--- src/rtl/param_buffer.sv ---
// Streaming-loaded parameter store with handshaked burst reads and a registered output.
// Optional range checking and sticky err are enabled by defining PARAM_BUFFER_RANGE_CHECK_EN.
module param_buffer #(
    parameter int unsigned DATA_W = 16,
    parameter int unsigned DEPTH  = 20,
    parameter int unsigned ADDR_W = 5
) (
    input  logic                     clk,
    input  logic                     rst,
    // Load stream
    input  logic                     ld_start,
    input  logic                     ld_valid,
    input  logic signed [DATA_W-1:0] ld_data,
    output logic                     ld_ready,
    output logic                     loaded,
    // Burst request
    input  logic                     rd_start,
    input  logic        [ADDR_W-1:0] rd_base,
    input  logic        [ADDR_W:0]   rd_len,
    // Output stream
    output logic                     out_valid,
    output logic signed [DATA_W-1:0] out_data,
    output logic                     out_last,
    input  logic                     out_ready,
    output logic                     busy,
    output logic                     err
);

    localparam logic [ADDR_W-1:0] LastAddr = ADDR_W'(DEPTH - 1);
    localparam logic [ADDR_W:0]   CntOne   = (ADDR_W + 1)'(1);
    localparam logic [ADDR_W:0]   CntTwo   = (ADDR_W + 1)'(2);

    typedef enum logic [0:0] {StIdle, StRun} state_e;

    state_e                     state_q, state_d;
    logic        [ADDR_W-1:0]   wp_q, wp_d;
    logic                       loaded_q, loaded_d;
    logic        [ADDR_W-1:0]   ptr_q, ptr_d;
    logic        [ADDR_W:0]     cnt_q, cnt_d;
    logic                       out_valid_q, out_valid_d;
    logic                       out_last_q, out_last_d;
    logic signed [DATA_W-1:0]   out_data_q, out_data_d;

    logic signed [DATA_W-1:0]   mem [DEPTH];

    logic                       idle;
    logic                       ld_restart;
    logic                       ld_fire;
    logic                       range_bad;
    logic                       rd_go;
    logic        [ADDR_W-1:0]   ptr_next;
    logic        [ADDR_W-1:0]   rd_addr;
    logic signed [DATA_W-1:0]   rd_word;

    assign idle       = (state_q == StIdle);
    // ld_start wins over a same-cycle load word, which is dropped.
    assign ld_restart = ld_start && idle;
    assign ld_fire    = ld_valid && !loaded_q && !ld_restart;

`ifdef PARAM_BUFFER_RANGE_CHECK_EN
    assign range_bad = (32'(rd_base) >= DEPTH) || (32'(rd_len) > DEPTH);
`else
    assign range_bad = 1'b0;
`endif

    assign rd_go = idle && rd_start && loaded_q && (rd_len != '0) && !range_bad;

    // Wrap at the last stored word; out-of-range pointers count on modulo 2^ADDR_W.
    assign ptr_next = (ptr_q == LastAddr) ? '0 : ptr_q + 1'b1;

    // Fetch address for the word registered at the next edge.
    assign rd_addr = idle ? rd_base : ptr_next;
    assign rd_word = (32'(rd_addr) < DEPTH) ? mem[rd_addr] : '0;

    always_comb begin
        wp_d     = wp_q;
        loaded_d = loaded_q;
        if (ld_restart) begin
            wp_d     = '0;
            loaded_d = 1'b0;
        end else if (ld_fire) begin
            if (wp_q == LastAddr) begin
                wp_d     = '0;
                loaded_d = 1'b1;
            end else begin
                wp_d = wp_q + 1'b1;
            end
        end
    end

    always_comb begin
        state_d     = state_q;
        ptr_d       = ptr_q;
        cnt_d       = cnt_q;
        out_valid_d = out_valid_q;
        out_last_d  = out_last_q;
        out_data_d  = out_data_q;
        unique case (state_q)
            StIdle: begin
                if (rd_go) begin
                    state_d     = StRun;
                    ptr_d       = rd_base;
                    cnt_d       = rd_len;
                    out_valid_d = 1'b1;
                    out_last_d  = (rd_len == CntOne);
                    out_data_d  = rd_word;
                end
            end
            StRun: begin
                if (out_valid_q && out_ready) begin
                    if (cnt_q == CntOne) begin
                        state_d     = StIdle;
                        out_valid_d = 1'b0;
                        out_last_d  = 1'b0;
                    end else begin
                        ptr_d       = ptr_next;
                        cnt_d       = cnt_q - CntOne;
                        out_last_d  = (cnt_q == CntTwo);
                        out_data_d  = rd_word;
                    end
                end
            end
            default: state_d = StIdle;
        endcase
    end

    always_ff @(posedge clk) begin
        if (rst) begin
            state_q     <= StIdle;
            wp_q        <= '0;
            loaded_q    <= 1'b0;
            ptr_q       <= '0;
            cnt_q       <= '0;
            out_valid_q <= 1'b0;
            out_last_q  <= 1'b0;
            out_data_q  <= '0;
        end else begin
            state_q     <= state_d;
            wp_q        <= wp_d;
            loaded_q    <= loaded_d;
            ptr_q       <= ptr_d;
            cnt_q       <= cnt_d;
            out_valid_q <= out_valid_d;
            out_last_q  <= out_last_d;
            out_data_q  <= out_data_d;
        end
    end

    // Storage is deliberately not cleared by reset.
    always_ff @(posedge clk) begin
        if (!rst && ld_fire) begin
            mem[wp_q] <= ld_data;
        end
    end

`ifdef PARAM_BUFFER_RANGE_CHECK_EN
    logic err_q, err_d;

    always_comb begin
        err_d = err_q;
        if (ld_valid && loaded_q) begin
            err_d = 1'b1;
        end
        if (idle && rd_start && range_bad) begin
            err_d = 1'b1;
        end
        if (ld_restart) begin
            err_d = 1'b0;
        end
    end

    always_ff @(posedge clk) begin
        if (rst) begin
            err_q <= 1'b0;
        end else begin
            err_q <= err_d;
        end
    end

    assign err = err_q;
`else
    assign err = 1'b0;
`endif

    assign ld_ready  = !loaded_q;
    assign loaded    = loaded_q;
    assign out_valid = out_valid_q;
    assign out_last  = out_last_q;
    assign out_data  = out_data_q;
    assign busy      = (state_q == StRun);

endmodule

--- config.mk ---
export PLATFORM = asap7
export DESIGN_NAME = param_buffer
export DESIGN_NICKNAME = d
export VERILOG_FILES = /design/src/rtl/param_buffer.sv
export SDC_FILE = /design/constraint.sdc
export NUM_CORES = 1
export LEC_CHECK = 0
export BUFFER_PORTS_ARGS = -buffer_cell BUFx4_ASAP7_75t_R
export CAP_MARGIN = 15
export CORE_ASPECT_RATIO = 0.75
export CORE_MARGIN = 1
export CORE_UTILIZATION = 45
export CORNER = TC
export DETAILED_ROUTE_END_ITERATION = 16
export GPL_TIMING_DRIVEN = 0
export PLACE_DENSITY = 0.65
export SLEW_MARGIN = 20
export SYNTH_ARGS = -nofsm -noshare
export SYNTH_HDL_FRONTEND = slang
export SYNTH_SLANG_ARGS = --single-unit
--- constraint.sdc ---
# times in ps, capacitances in fF
create_clock -name clk -period 355 [get_ports clk]
set_clock_uncertainty 20 [all_clocks]
set_input_delay 53.25 -clock clk [delete_from_list [all_inputs] [get_ports clk]]
set_output_delay 53.25 -clock clk [all_outputs]
set_load 5 [all_outputs]
### Word level (Yosys, flattened, before mapping)

Memory sizes are Yosys's and may differ from the RTL's.
Cells that the tools add are included.
W data, S select, Z words.

* word-level logic and storage cells: 70
* memories: 1
* memory bits (writable): 320
* input bits: 33
* flip-flop bits (word level): 36

* bitwise gates (word level): 1
* $add $sub $neg: 3
* multiplexer cells: 30
* reductions and logical operators: 17
* eq/ne operators: 9
* order comparisons: 1

Memory list
* mem: words 20, width 16, rd ports 1, clocked after Yosys merged registers in 0, wr ports 1, line 44 `logic signed [DATA_W-1:0] mem [DEPTH];`

Operator list (count)
* $mux W16: 4
* $pmux W16 S2: 1
* $mux W5: 6
* $mux W6: 3
* $eq A6 B1 Y1 const B: 2
* $pmux W6 S2: 1
* $mux W1: 11
* $add A5 B1 Y5 const B: 2
* $eq A5 B5 Y1 const B: 2
* $pmux W5 S2: 1
* $logic_and A1 B1 Y1: 8
* $eq A6 B2 Y1 const B: 1
* $ne A2 B1 Y1 const B: 3
* $pmux W1 S2: 3
* $reduce_and A3 Y1: 2
* $reduce_bool A6 Y1: 1
* $sub A6 B1 Y6 const B: 1
* $lt A5 B5 Y1 const B: 1
* $reduce_and A2 Y1: 2
* $logic_not A1 Y1: 3
* $ne A2 B2 Y1 const B: 1
* $reduce_or A2 Y1: 1
* $not A1 Y1: 1

### Logic depth before layout (Yosys ltp)

* depth in word-level cells: 8
* depth in mapped cells: 11
* depth with buffers taken out: 7

### Worst setup path after synthesis

No wires, ideal clock.

* path type: register -> register
* start point: register loaded_q, in the netlist loaded
* end point: register cnt_q[5]
* buffers on the path: 1
* period minus slack after synthesis: 384.7 ps
* data arrival time: 344.5 ps
* cell stages (with the launch flop): 9
* path slack: -29.7 ps
* setup time: 20.2 ps
* path through: DFFHQNx1 INVx1 OA211x2 AO21x1 AND2x2 BUFx3 OAI21x1 AO21x1 AO22x1

* word-level cells in the longest chain between the ends: 4

RTL lines
* from (decl): line 37 `logic loaded_q, loaded_d;`
* from (signal assigned): line 140 `loaded_q <= loaded_d;`
* $logic_and A1 B1 Y1 (2 in a row): line 66 `assign rd_go = idle && rd_start && loaded_q && (rd_len != '0) && !range_bad;`
* $ne A2 B1 Y1 (no line)
* $reduce_and A3 Y1 (no line)
* to (signal assigned): line 142 `cnt_q <= cnt_d;`
* to (decl): line 39 `logic [ADDR_W:0] cnt_q, cnt_d;`

No other way between the ends.
A chain may end at the register's enable or synchronous reset.

### Worst setup path after layout

* start point: register state_q, in the netlist busy
* end point: register out_data_q[15], in the netlist out_data[15]

* word-level cells in the longest chain between the ends: 6

RTL lines
* from (decl): line 35 `state_e state_q, state_d;`
* from (signal assigned): line 129 `state_q <= StIdle;`
* from (signal assigned): line 138 `state_q <= state_d;`
* $mux W5 or $not A1 Y1 (tied branches)
* $mem_v2 Z20 W16, or another cell as far along
* $mux W16 or $logic_and A1 B1 Y1 (tied branches): line 73, 66
* $mux W16 or $logic_and A1 B1 Y1 (tied branches): line 111, 66
* $mux W16 or $ne A2 B1 Y1 (tied branches)
* $pmux W16 S2 or $reduce_and A3 Y1 (tied branches)
* to (signal assigned): line 145 `out_data_q <= out_data_d;`
* to (decl): line 42 `logic signed [DATA_W-1:0] out_data_q, out_data_d;`

Parallel ways exist; a longest one is shown, timed or not. The select of a mux whose other input is x is not followed.

==> flow_metrics.tcl <==
set metrics [dict create \
    status "finished with violations" \
    violations "setup timing" \
    power_frac_clock_pct 31.4 \
    synth_compound_area_share_pct 29.50 \
    rsz0062_at_grt "true" \
    cts_tree "built" \
    crit_type "register to register" \
    hp-class "primary input to register" \
    cell_internal_pwr_mw 2.045 \
    ys_ff_latch 356 \
    switching_share_pct 28.11 \
    leakage_nw 277.4 \
    grt_max_degree 25 \
    die_area_sq_um 646.6 \
    synthXorXnorAreaFrac_pct 0.1360 \
    ios 55 \
    wl_per_cell_um 3.335 \
    power.density_nw_per_um2 10280 \
    wl_um 7477 \
    path_max_fanout 10 \
    startpoint_type "register" \
    final_hold_viol_count 0 \
    firstDrtPassIters 4 \
    clockBufferDepth 3 \
    grt_pass1_wl_um 10330 \
    num_rows 74 \
    worstPathRequired_ps 413 \
    syn_inst 1908 \
    p_seq_share_pct 46.9 \
    cts_made_buffers 20 \
    fin_cells 2242 \
    yosysWarnings 1 \
    grt_usage_pct 13.26 \
    htree_levels 1 \
    critPathCaptureType "register" \
    p_comb_share_pct 21.7 \
    clk_pin_slew_ps 19 \
    ys_seq_area_share_pct 42.09 \
    drive_above_1_share_pct 32.78 \
    setup_viol 87 \
    fin_util_pct 51.31 \
    fill_cells 2715 \
    design_area_sq_um 276.8 \
    worst_ir_drop_vdd_uv 5405 \
    globalplace.congestion 0.6498 \
    grt_pass1_vias 16120 \
    fin_crit_ps 392.7 \
    drtIter0Drc 641 \
    clock_latency_ps 94 \
    routed-via-count 19410 \
    place_area_sq_um 255.7 \
    max_freq_mhz 2547 \
    fin_tns_setup_ps -1380 \
    n_antenna_cell 0 \
    syn_area_per_cell_sq_um 0.1293 \
    fin_crit_sh_pct 110.6 \
    ant_nets 0 \
    place_inst 2130 \
    coreArea_sq_um 539.5 \
    drc_errors 0 \
    dp_hpwl_um 5462 \
    clock-root-buffer "BUFx8" \
    switching_power_mw 0.7996 \
    syn_to_final_growth_pct 12.24 \
    slew_headroom_pct 76.21 \
    pre_cts_ws_ps -78.08 \
    clock_sinks 356 \
    p_total_mw 2.845 \
    worst_slack_ps -37.69 \
    synthDistinctLibCells 33 \
    worstPathArrival_ps 451 \
    die_w_um 29.03 \
    maxSlewViolCount 0 \
    final_cell_mix "411 x AO21x1, 355 x DFFHQNx1, 331 x NOR2x1, 147 x AND2x2, 130 x BUFx2" \
    layout.cells.most_common "AO21x1" \
    worstMarginPinSlew_ps 76.11 \
    avgViaCountPerCell 8.658 \
    syn_area_sq_um 246.6 \
    syn-num-nets 1941 \
    maxCapViolCount 0 \
    overflow 0 \
    synth_comb_area_leader "compound AO/OA/AOI/OAI gates" \
    synthAdderAreaFrac_pct 0 \
    die_y_um 22.27 \
    port_buffers 36 \
    synth_simple_gate_area_share_pct 21.30 \
    nNetsFinal 2075 \
    whs_ps 0.1061 \
    start_util_pct 45.72 \
]
[synthesized netlist by cell type]
cell type,count,area share [%]
AO21x1,413,15
DFFHQNx1,356,42
NOR2x1,337,12
BUFx2,175,5.2
AND2x2,153,5.4
AO221x1,80,4.7
OA211x2,68,3.2
INVx1,65,1.2
OA21x2,55,2.3
OR3x1,41,1.5
AOI21x1,19,0.90
OA22x2,17,1.0
BUFx3,16,0.57
AO32x1,13,0.61
NAND2x1,11,0.39
OR4x1,11,0.46
AO22x1,10,0.53
AO33x2,10,0.59
OAI21x1,10,0.47
AND3x1,9,0.32
AND4x1,9,0.37
NAND3x1,9,0.59
AOI22x1,7,0.41
OR2x2,5,0.18
AO21x2,1,0.041
BUFx6f,1,0.059
NAND2x2,1,0.059
NOR2x2,1,0.059
OAI22x1,1,0.059
OR5x1,1,0.047
TIELOx1,1,0.018
XNOR2x1,1,0.071
XNOR2x2,1,0.065
[logic make-up (layout without fill, tap and decap cells)]
group,Yosys count,count (layout)
AOI/OAI and AO/OA,704,705
and+or+nand+nor,588,588
buffers and inverters,257,404
DFF,356,356
other,1,1
xor gates and xnor gates,2,2
[critical path, stage by stage (launching register included)]
cell and delay (ps):
DFFHQNx1 53, BUFx6f 25, BUFx3 31, NAND2x2 29
NAND2x2 23, BUFx3 36, OR3x1 34, AO33x2 44
OR4x1 54, AOI21x1 16
[worst paths after layout]
kind	start	end	slack, ps	cells after the start
worst min-delay path	ld_data[12]	mem[1][12]	0.1	3
worst max register to register	busy	out_data[15]	-38	9
worst max-delay path	busy	out_data[15]	-38	9
worst min register to register	out_data[8]	out_data[8]	47	2
[per-layer routing]
layer	routed length, um	GRT usage (%)
M5	107	1.287
M7	1	0
M3	3057	22.53
M4	1347	6.136
M6	28	0.2327
M2	2935	35.54
[area by class of cell]
| class | instances | area [sq um] | share of cell area, % |
|---|---|---|---|
| Buffer | 192 | 19.11 | 6.905 |
| Clock buffer | 33 | 7.961 | 2.876 |
| Clock inverter | 3 | 0.2916 | 0.1053 |
| Inverter | 65 | 2.872 | 1.038 |
| Multi-Input combinational cell | 1295 | 126.9 | 45.84 |
| Sequential cell | 356 | 103.8 | 37.51 |
| Tap cell | 186 | 5.424 | 1.959 |
| Tie cell | 1 | 0.04374 | 0.01580 |
| Timing Repair Buffer | 111 | 10.38 | 3.750 |
[power by group through the flow]
stage | Combinational [mW] | Sequential (mW) | Clock, mW
after floorplan | 0.429 | 1.37 | 0
after global placement | 0.545 | 1.37 | 0
after detailed placement | 0.546 | 1.37 | 0
after CTS | 0.587 | 1.34 | 0.891
after global routing | 0.632 | 1.33 | 0.925
final | 0.619 | 1.33 | 0.893
[sequential cells by signal (all words and copies together), names as in the netlist]
signal,count
out_valid,1
mem,320
cnt_q,6
wp_q,5
ptr_q,5
out_data,16
busy,1
loaded,1
out_last,1
[what timing repair did]
item / CTS / global route
setup buffers: 12 / 16
cloned: 4 / 5
pin swaps: 15 / 22
endpoints found under the hold margin: 326 / 3
setup endpoints to repair: 297 / 271
gates resized for setup: 106 / 128
hold buffers: 38 / 1
No activity file was read; power rests on OpenSTA's default activity.
